$ cat src/rtl/grant_requester.sv
// grant_requester: requester-side agent for the tree priority selector.
// Queues jobs per channel, requests the selector, then runs a fixed-length burst
// for the granted channel and pulses done on the last beat.
// Optional macro GRANT_CHECK_EN adds a sticky grant_err output that flags
// multi-hot grants and grants to channels that were not requesting.
module grant_requester #(
    parameter int NUM_CH    = 8,
    parameter int CNT_W     = 3,
    parameter int BURST_LEN = 4
) (
    input  logic              clock,
    input  logic              reset,
    input  logic [NUM_CH-1:0] job_valid,
    output logic [NUM_CH-1:0] job_ready,
    output logic [NUM_CH-1:0] req,
    output logic              en,
    input  logic [NUM_CH-1:0] gnt,
    output logic              busy,
    output logic [NUM_CH-1:0] owner,
    output logic              done,
    output logic [NUM_CH-1:0] done_ch
`ifdef GRANT_CHECK_EN
    ,
    output logic              grant_err
`endif
);

    localparam logic [CNT_W-1:0] CNT_MAX = '1;
    localparam int BEAT_W = (BURST_LEN > 1) ? $clog2(BURST_LEN) : 1;
    localparam logic [BEAT_W-1:0] LAST_BEAT = BEAT_W'(BURST_LEN - 1);

    typedef enum logic [1:0] {
        IDLE,
        REQ,
        BUSY
    } state_t;

    state_t state, state_next;

    logic [CNT_W-1:0]  cnt [NUM_CH];
    logic [BEAT_W-1:0] beat;
    logic [NUM_CH-1:0] pending;
    logic [NUM_CH-1:0] enq;
    logic [NUM_CH-1:0] deq;
    logic              any_pending;
    logic              grant_take;
    logic              last_beat;

    // Per-channel queue status: non-empty, not-full, accepted enqueue, grant decrement.
    always_comb begin
        pending    = '0;
        job_ready  = '0;
        enq        = '0;
        deq        = '0;
        grant_take = (state == REQ) && (gnt != '0);
        for (int i = 0; i < NUM_CH; i++) begin
            pending[i]   = (cnt[i] != '0);
            job_ready[i] = (cnt[i] != CNT_MAX);
            enq[i]       = job_valid[i] && job_ready[i];
            deq[i]       = grant_take && gnt[i] && pending[i];
        end
        any_pending = |pending;
        last_beat   = (beat == LAST_BEAT);
    end

    // Pending-job counters; an enqueue and a grant on the same channel cancel out.
    always_ff @(posedge clock or posedge reset) begin
        if (reset) begin
            for (int i = 0; i < NUM_CH; i++) begin
                cnt[i] <= '0;
            end
        end else begin
            for (int i = 0; i < NUM_CH; i++) begin
                if (enq[i] && !deq[i]) begin
                    cnt[i] <= cnt[i] + CNT_W'(1);
                end else if (deq[i] && !enq[i]) begin
                    cnt[i] <= cnt[i] - CNT_W'(1);
                end
            end
        end
    end

    // FSM state register.
    always_ff @(posedge clock or posedge reset) begin
        if (reset) begin
            state <= IDLE;
        end else begin
            state <= state_next;
        end
    end

    // Next-state and selector-facing outputs; the selector answers in the same cycle.
    always_comb begin
        state_next = state;
        req        = '0;
        en         = 1'b0;
        busy       = 1'b0;
        done       = 1'b0;
        done_ch    = '0;
        case (state)
            IDLE: begin
                if (any_pending) begin
                    state_next = REQ;
                end
            end
            REQ: begin
                en  = 1'b1;
                req = pending;
                if (grant_take) begin
                    state_next = BUSY;
                end
            end
            BUSY: begin
                busy = 1'b1;
                if (last_beat) begin
                    done       = 1'b1;
                    done_ch    = owner;
                    state_next = IDLE;
                end
            end
            default: begin
                state_next = IDLE;
            end
        endcase
    end

    // Burst owner and beat counter; the grant is latched as given, even if illegal.
    always_ff @(posedge clock or posedge reset) begin
        if (reset) begin
            owner <= '0;
            beat  <= '0;
        end else if (grant_take) begin
            owner <= gnt;
            beat  <= '0;
        end else if (state == BUSY) begin
            if (last_beat) begin
                owner <= '0;
                beat  <= '0;
            end else begin
                beat <= beat + BEAT_W'(1);
            end
        end
    end

`ifdef GRANT_CHECK_EN
    // Sticky flag for grants that are multi-hot or hit a non-requesting channel.
    always_ff @(posedge clock or posedge reset) begin
        if (reset) begin
            grant_err <= 1'b0;
        end else if (state == REQ && gnt != '0) begin
            if (((gnt & (gnt - NUM_CH'(1))) != '0) || ((gnt & ~pending) != '0)) begin
                grant_err <= 1'b1;
            end
        end
    end
`endif

endmodule

$ cat config.mk
export PLATFORM = ihp-sg13g2
export DESIGN_NAME = grant_requester
export DESIGN_NICKNAME = d
export VERILOG_FILES = /design/src/rtl/grant_requester.sv
export SDC_FILE = /design/constraint.sdc
export NUM_CORES = 1
export LEC_CHECK = 0
export BUFFER_PORTS_ARGS = -buffer_cell sg13g2_buf_2
export CORE_MARGIN = 20
export CORE_UTILIZATION = 30
export CTS_BUF_LIST = sg13g2_buf_8 sg13g2_buf_16
export CTS_CLUSTER_SIZE = 7
export DETAILED_ROUTE_END_ITERATION = 10
export GPL_TIMING_DRIVEN = 1
export PLACE_DENSITY_LB_ADDON = 0.1
export SYNTH_ARGS = -nofsm -noshare
export SYNTH_HDL_FRONTEND = slang
export SYNTH_SLANG_ARGS = --single-unit
export TNS_END_PERCENT = 20
$ cat constraint.sdc
create_clock -name clock -period 1.5 [get_ports clock]
set_clock_uncertainty 0.1 [all_clocks]
set_input_delay 0.225 -clock clock [delete_from_list [all_inputs] [get_ports clock]]
set_output_delay 0.225 -clock clock [all_outputs]
set_load 0.01 [all_outputs]
==> metrics.txt, run 1 <==
# TYPE chip_impl_metric gauge
chip_impl_metric{name="synth_seq_cells",unit=""} 36
chip_impl_metric{name="globalRouteOverflowTotal",unit=""} 0
chip_impl_metric{name="timing.final.crit_share",unit="%"} 93.4
chip_impl_metric{name="dr.pass1.iters",unit=""} 4
chip_impl_metric{name="final-max-slew-violation-count",unit=""} 0
chip_impl_metric{name="die_w",unit="microns"} 164
chip_impl_metric{name="num_tap_cells",unit=""} 0
chip_impl_info{name="hold_path_class",value="reg -> reg"} 1
chip_impl_info{name="clock_root_buffer",value="sg13g2_buf_8"} 1
chip_impl_metric{name="clock_sink_count",unit=""} 36
chip_impl_metric{name="detailedPlace.worstSlack",unit="ps"} 175
chip_impl_metric{name="max_slew_margin",unit="%"} 89.5
chip_impl_metric{name="setup_violations",unit=""} 0
chip_impl_info{name="critPathLaunchType",value="register"} 1
chip_impl_metric{name="grt_max_degree",unit=""} 9
chip_impl_metric{name="finalHoldViolCount",unit=""} 0
chip_impl_metric{name="fmax",unit="MHz"} 714
chip_impl_metric{name="powerDensity",unit="nW/um^2"} 795
chip_impl_info{name="unrepaired_setup_endpoints_after_global_routing",value="no"} 1
chip_impl_metric{name="routedWlPerCell",unit="microns"} 25.1
chip_impl_metric{name="die-height",unit="microns"} 164
chip_impl_metric{name="grt_antenna_before_repair",unit=""} 0
chip_impl_metric{name="post_drt_via_cell_ratio",unit=""} 6.07
chip_impl_metric{name="final_net_count",unit=""} 415
chip_impl_metric{name="route.antenna.remaining_nets",unit=""} 0
chip_impl_metric{name="port_buffers",unit=""} 52
chip_impl_info{name="mostFrequentLayoutCell",value="sg13g2_buf_2"} 1
chip_impl_metric{name="drtIter0Drc",unit=""} 108
chip_impl_metric{name="finish.instance_area",unit="sq um"} 5310
chip_impl_metric{name="final.hold.worst_slack",unit="ps"} 183
chip_impl_metric{name="cts_made_buffers",unit=""} 9
chip_impl_metric{name="ys_seq_area_share",unit="%"} 38.1
chip_impl_metric{name="starting_utilization_of_the_core_area",unit="%"} 30.9
chip_impl_metric{name="vias_in_the_first_global_route",unit=""} 2527
chip_impl_metric{name="layout-drive-gt1-share",unit="%"} 17.5
chip_impl_metric{name="drv_cap",unit=""} 0
chip_impl_metric{name="dr_wl_metal3",unit="microns"} 4420
chip_impl_metric{name="p_total",unit="mW"} 4.22
chip_impl_metric{name="path_max_fanout",unit=""} 8
chip_impl_metric{name="tightest_slew",unit="ps"} 263
chip_impl_metric{name="final.setup.worst_slack",unit="ps"} 98.9
chip_impl_info{name="critPathCaptureType",value="output pin"} 1
chip_impl_metric{name="p_leak",unit="nW"} 621
chip_impl_info{name="tritoncts",value="done"} 1
chip_impl_metric{name="synthesis.instances",unit=""} 328
chip_impl_metric{name="cts_post_setup_buffers_inserted",unit=""} 0
chip_impl_metric{name="metal2Wirelength",unit="microns"} 5480
chip_impl_metric{name="drv_fanout",unit=""} 0
chip_impl_metric{name="synthDominantCellAreaShare",unit="%"} 38.1
chip_impl_metric{name="ctsHtreeMaxLevel",unit=""} 3
chip_impl_metric{name="dp.final_hpwl",unit="microns"} 7950
chip_impl_info{name="worstSetupPathType",value="reg -> out"} 1
chip_impl_metric{name="cts.reportedPaths.clkPinSlew",unit="ps"} 30
chip_impl_metric{name="worst_ep_arrival_time",unit="ps"} 1080
chip_impl_metric{name="cp.required",unit="ps"} 1170
chip_impl_info{name="mostFrequentLayoutCells",value="53 x sg13g2_buf_2, 36 x sg13g2_dfrbpq_1, 36 x sg13g2_buf_1"} 1
chip_impl_metric{name="clock_tree.buffer_depth",unit=""} 2
chip_impl_info{name="synth-main-ff-cell",value="sg13g2_dfrbpq_1"} 1
chip_impl_metric{name="drt-total-wl",unit="microns"} 10000
chip_impl_metric{name="antenna_cells",unit=""} 0
chip_impl_metric{name="floorplan.io_pins",unit=""} 53
chip_impl_metric{name="syn_area",unit="sq um"} 4630
chip_impl_metric{name="die_area",unit="sq um"} 27000
chip_impl_metric{name="worst_skew_pair.late_latency",unit="ps"} 170
chip_impl_metric{name="count_of_synthesis_stage_warnings_from_yosys",unit=""} 1
chip_impl_info{name="synth_top_area_cell",value="sg13g2_dfrbpq_1"} 1
chip_impl_metric{name="drc",unit=""} 0
chip_impl_metric{name="final.min_clock_period",unit="ps"} 1400
chip_impl_metric{name="yosysUniqueCellTypes",unit=""} 30
chip_impl_info{name="status",value="completed"} 1
chip_impl_metric{name="max-vdd-ir-drop",unit="mV"} 8.81
chip_impl_metric{name="dr_vias",unit=""} 2422
chip_impl_metric{name="fp-row-count",unit=""} 32
chip_impl_metric{name="gpl.final_weighted_congestion",unit=""} 0.503
chip_impl_info{name="synth.top_cells.by_area",value="sg13g2_dfrbpq_1 38%, sg13g2_a221oi_1 6.0%, sg13g2_o21ai_1 5.9%, sg13g2_a21o_1 4.1%, sg13g2_nor3_1 4.1%"} 1
chip_impl_metric{name="cts_repair_resize_count",unit=""} 0
chip_impl_metric{name="core_region_area",unit="sq um"} 15000
chip_impl_metric{name="grtUsageTotal",unit="%"} 5.21
chip_impl_metric{name="synthesis.area_per_instance",unit="sq um"} 14.1
chip_impl_metric{name="postPlaceCellArea",unit="sq um"} 5080
chip_impl_metric{name="synthesis.nets",unit=""} 346
chip_impl_metric{name="metal4_wirelength",unit="microns"} 141
chip_impl_metric{name="layout_stage_area_growth_over_the_synthesis_result",unit="%"} 14.7
chip_impl_metric{name="totalNegativeSetupSlack",unit="ps"} 0
chip_impl_metric{name="first_pass_grt_wire_length",unit="microns"} 15800
chip_impl_metric{name="ctsHoldBuffers",unit=""} 0
-- layer usage --
| metal | vias to the layer above | global-route usage (%) | part of all wire (%) |
|---|---|---|---|
| Metal5 | - | 0 | 0 |
| Metal3 | 18 | 8.48 | 44 |
| Metal2 | 1082 | 12.8 | 55 |
| Metal1 | 1322 | - | - |
| Metal4 | 0 | 0 | 1.4 |
-- sequential cells by signal, summed over array words and instances (netlist names) --
register,count
cnt,24
owner,8
beat,2
state,2
-- kinds of logic after synthesis --
kind of cell / synth area share [%]
multiplexers: 3.53
AO/OA/AOI/OAI: 20.4
AND/OR/NAND/NOR: 27.9
flip-flops: 38.1
buffers and inverters: 10.1
-- synth_stat cells (13+ instances only) --
master	n
sg13g2_nor2_1	20
sg13g2_a221oi_1	19
sg13g2_buf_1	17
sg13g2_dfrbpq_1	36
sg13g2_nor3_1	21
sg13g2_o21ai_1	30
sg13g2_nand3_1	18
sg13g2_a21o_1	15
sg13g2_and2_1	18
sg13g2_inv_1	27
sg13g2_a21oi_1	13
-- metrics by stage --
stage | cells | utilization (%)
global placement | 386 | 33.9
global route | 399 | 35.5
CTS | 399 | 35.5
finish | 399 | 35.5
detailed placement | 386 | 33.9
floorplan | 328 | -
-- worst paths after layout --
path	depth (start not counted)	endpoint	slack (ps)	from
worst max register to register	5	cnt[22]$_DFFE_PP0P_	180	state[0]$_DFFE_PP0P_
worst min register to register	2	beat[1]$_DFFE_PP0P_	180	beat[1]$_DFFE_PP0P_
min in group asynchronous	2	cnt[17]$_DFFE_PP0P_	310	reset
worst min-delay path	2	beat[1]$_DFFE_PP0P_	180	beat[1]$_DFFE_PP0P_
worst max-delay path	6	done_ch[7]	100	state[0]$_DFFE_PP0P_
max in group asynchronous	3	cnt[15]$_DFFE_PP0P_	670	reset
-- final cells by class --
| type | count | area [sq um] |
|---|---|---|
| Inverter | 27 | 147 |
| Multi-Input combinational cell | 233 | 2400 |
| Clock buffer | 9 | 212 |
| Sequential cell | 36 | 1760 |
| Fill cell | 1030 | 9670 |
| Clock inverter | 4 | 21.8 |
| Timing Repair Buffer | 90 | 766 |
-- report_power, final --
group | internal [mW] | switching (mW)
clock network | 0.448 | 0.272
logic | 0.751 | 0.829
registers | 1.71 | 0.213
total | 2.91 | 1.31
-- worst max-delay path: stages, from the launching register on --
cell	delay, ps
sg13g2_dfrbpq_1	230
sg13g2_nand2b_1	160
sg13g2_inv_1	90
sg13g2_and2_2	160
sg13g2_buf_8	100
sg13g2_and2_1	90
sg13g2_buf_2	80
No activity file was read; power rests on OpenSTA's default activity.
==> inputs of run 2 (changes only) <==
--- a/config.mk
+++ b/config.mk
@@ -13,6 +13,7 @@
 export DETAILED_ROUTE_END_ITERATION = 10
 export GPL_TIMING_DRIVEN = 1
 export PLACE_DENSITY_LB_ADDON = 0.1
+export SETUP_SLACK_MARGIN = 0.15
 export SYNTH_ARGS = -nofsm -noshare
 export SYNTH_HDL_FRONTEND = slang
 export SYNTH_SLANG_ARGS = --single-unit
==> run 2 against run 1 <==
Global-route usage barely moved. Sequential cell count did not move. Register-to-register slack improved by 90 ps. Largest cell class unchanged. Largest power group unchanged. Highest routed layer is now Metal5.
==> metrics.txt, run 2 (synthesis gave the netlist of run 1 again) <==
# TYPE chip_impl_metric gauge
chip_impl_info{name="status",value="completed"} 1
chip_impl_metric{name="fp-row-count",unit=""} 32
chip_impl_metric{name="setup_violations",unit=""} 0
chip_impl_metric{name="port_buffers",unit=""} 52
chip_impl_metric{name="globalRouteOverflowTotal",unit=""} 0
chip_impl_metric{name="gr-usage-metal4",unit="%"} 0
chip_impl_metric{name="tightest_slew",unit="ps"} 265
chip_impl_metric{name="final_net_count",unit=""} 421
chip_impl_metric{name="ctsHtreeMaxLevel",unit=""} 3
chip_impl_metric{name="drtIter0Drc",unit=""} 108
chip_impl_info{name="mostFrequentLayoutCell",value="sg13g2_buf_2"} 1
chip_impl_metric{name="clock_sink_count",unit=""} 36
chip_impl_info{name="worstReg2RegStart",value="cnt[20]$_DFFE_PP0P_"} 1
chip_impl_metric{name="core_region_area",unit="sq um"} 15000
chip_impl_metric{name="grt_util_metal2",unit="%"} 12.8
chip_impl_info{name="unrepaired_setup_endpoints_after_global_routing",value="yes"} 1
chip_impl_info{name="critPathCaptureType",value="output pin"} 1
chip_impl_metric{name="postPlaceCellArea",unit="sq um"} 5080
chip_impl_metric{name="worst_skew_pair.late_latency",unit="ps"} 170
chip_impl_metric{name="drc",unit=""} 0
chip_impl_metric{name="grt_antenna_before_repair",unit=""} 0
chip_impl_metric{name="dr.pass1.iters",unit=""} 4
chip_impl_metric{name="detailedPlace.worstSlack",unit="ps"} 175
chip_impl_metric{name="worst_ep_arrival_time",unit="ps"} 1010
chip_impl_metric{name="vias_in_the_first_global_route",unit=""} 2530
chip_impl_metric{name="r2r_cells",unit=""} 4
chip_impl_metric{name="filler_cell_count",unit=""} 1028
chip_impl_metric{name="fmax",unit="MHz"} 747
chip_impl_metric{name="final.min_clock_period",unit="ps"} 1340
chip_impl_metric{name="starting_utilization_of_the_core_area",unit="%"} 30.9
chip_impl_info{name="tritoncts",value="done"} 1
chip_impl_metric{name="num_tap_cells",unit=""} 0
chip_impl_metric{name="route.antenna.remaining_nets",unit=""} 0
chip_impl_metric{name="antenna_cells",unit=""} 0
chip_impl_info{name="worstSetupPathType",value="reg -> out"} 1
chip_impl_metric{name="gpl.final_weighted_congestion",unit=""} 0.503
chip_impl_metric{name="dr_vias",unit=""} 2462
chip_impl_metric{name="grtUsageTotal",unit="%"} 5.21
chip_impl_metric{name="drt-total-wl",unit="microns"} 10200
chip_impl_metric{name="fin_util",unit="%"} 35.8
chip_impl_metric{name="finish.instance_area",unit="sq um"} 5360
chip_impl_metric{name="final.hold.worst_slack",unit="ps"} 185
chip_impl_info{name="hold_end",value="beat[1]$_DFFE_PP0P_"} 1
chip_impl_metric{name="place_inst",unit=""} 386
chip_impl_metric{name="clock_tree.buffer_depth",unit=""} 2
chip_impl_info{name="mostFrequentLayoutCells",value="53 x sg13g2_buf_2, 41 x sg13g2_buf_1, 36 x sg13g2_dfrbpq_1"} 1
chip_impl_metric{name="cts_made_buffers",unit=""} 9
chip_impl_metric{name="drv_cap",unit=""} 0
chip_impl_metric{name="p_leak",unit="nW"} 618
chip_impl_metric{name="final.setup.worst_slack",unit="ps"} 161
chip_impl_info{name="worst_r2r_endpoint",value="state[0]$_DFFE_PP0P_"} 1
chip_impl_info{name="hold_path_class",value="reg -> reg"} 1
chip_impl_metric{name="drv_fanout",unit=""} 0
chip_impl_metric{name="largest_register_ff_count",unit=""} 24
chip_impl_metric{name="max_slew_margin",unit="%"} 89.4
chip_impl_info{name="largest_registers",value="cnt (24), owner (8)"} 1
chip_impl_metric{name="floorplan.io_pins",unit=""} 53
chip_impl_metric{name="die-height",unit="microns"} 164
chip_impl_metric{name="dp.final_hpwl",unit="microns"} 7950
chip_impl_metric{name="cts.reportedPaths.clkPinSlew",unit="ps"} 30
chip_impl_metric{name="first_pass_grt_wire_length",unit="microns"} 15900
chip_impl_metric{name="timing.final.crit_share",unit="%"} 89.3
chip_impl_metric{name="max-vdd-ir-drop",unit="mV"} 9.11
chip_impl_metric{name="grt_max_degree",unit=""} 9
chip_impl_metric{name="final-max-slew-violation-count",unit=""} 0
chip_impl_metric{name="routedWlPerCell",unit="microns"} 25.1
chip_impl_metric{name="fin_cells",unit=""} 405
chip_impl_info{name="holdCritStartpoint",value="beat[1]$_DFFE_PP0P_"} 1
chip_impl_metric{name="ctsHoldBuffers",unit=""} 0
chip_impl_metric{name="totalNegativeSetupSlack",unit="ps"} 0
chip_impl_metric{name="path_max_fanout",unit=""} 8
chip_impl_metric{name="cp.required",unit="ps"} 1170
chip_impl_metric{name="finalHoldViolCount",unit=""} 0
chip_impl_info{name="top_register",value="cnt"} 1
chip_impl_metric{name="grt_util_metal3",unit="%"} 8.48
chip_impl_metric{name="layout-drive-gt1-share",unit="%"} 17.5
chip_impl_info{name="grt.busiest_layer",value="Metal2"} 1
chip_impl_metric{name="powerDensity",unit="nW/um^2"} 793
chip_impl_metric{name="layout_stage_area_growth_over_the_synthesis_result",unit="%"} 15.8
chip_impl_metric{name="worst_hold_path.num_cells",unit=""} 2
chip_impl_metric{name="rrSetupSlack",unit="ps"} 270
chip_impl_metric{name="p_total",unit="mW"} 4.25
chip_impl_info{name="clock_root_buffer",value="sg13g2_buf_8"} 1
chip_impl_info{name="critPathLaunchType",value="register"} 1
chip_impl_metric{name="post_drt_via_cell_ratio",unit=""} 6.08
chip_impl_metric{name="die_area",unit="sq um"} 27000
chip_impl_metric{name="die_w",unit="microns"} 164
run 2: worst max-delay path by stage:
stage                         start                   end  slack (ps)  depth (start not counted)
3_3_place_gp    cnt[20]$_DFFE_PP0P_  state[0]$_DFFE_PP0P_         160                          4
5_1_grt        state[0]$_DFFE_PP0P_            done_ch[0]          70                          6
4_1_cts        state[0]$_DFFE_PP0P_            done_ch[7]         130                          6
6_report       state[0]$_DFFE_PP0P_            done_ch[7]         160                          6
2_1_floorplan                 reset   beat[0]$_DFFE_PP0P_         340                          1
3_5_place_dp   state[0]$_DFFE_PP0P_   cnt[22]$_DFFE_PP0P_         180                          5
run 2: layout make-up:
cell class / instances / area [sq um] / share of cell area, %
clock buffer: 9 / 212 / 3.96
clock inverter: 4 / 21.8 / 0.406
inverter: 27 / 147 / 2.74
multi-input combinational: 233 / 2400 / 44.8
sequential: 36 / 1760 / 32.9
timing repair buffer: 96 / 816 / 15.2
run 2: critical path, cell delays in order (launching register included):
cell,delay [ps]
sg13g2_dfrbpq_1,230
sg13g2_nand2b_1,120
sg13g2_inv_1,70
sg13g2_and2_2,150
sg13g2_buf_8,100
sg13g2_and2_1,90
sg13g2_buf_2,80
run 2: metal layers:
layer,routed length [microns],vias up,part of all wire (%)
Metal1,-,1333,-
Metal2,5650,1097,56
Metal3,4410,30,43
Metal4,93,2,0.92
Metal5,2,-,0.020
run 2: power breakdown:
part / switching [mW] / internal, mW / total, mW
logic: 0.841 / 0.770 / 1.61
registers: 0.212 / 1.71 / 1.92
clock network: 0.273 / 0.448 / 0.721
total: 1.33 / 2.93 / 4.25
run 2: what timing repair did:
action / 4_1_cts / 5_1_grt
pin swaps: 0 / 1
endpoints found under the setup margin: 9 / 9
hold endpoints to repair: 0 / 0
setup buffers: 2 / 4
resized for setup: 1 / 0
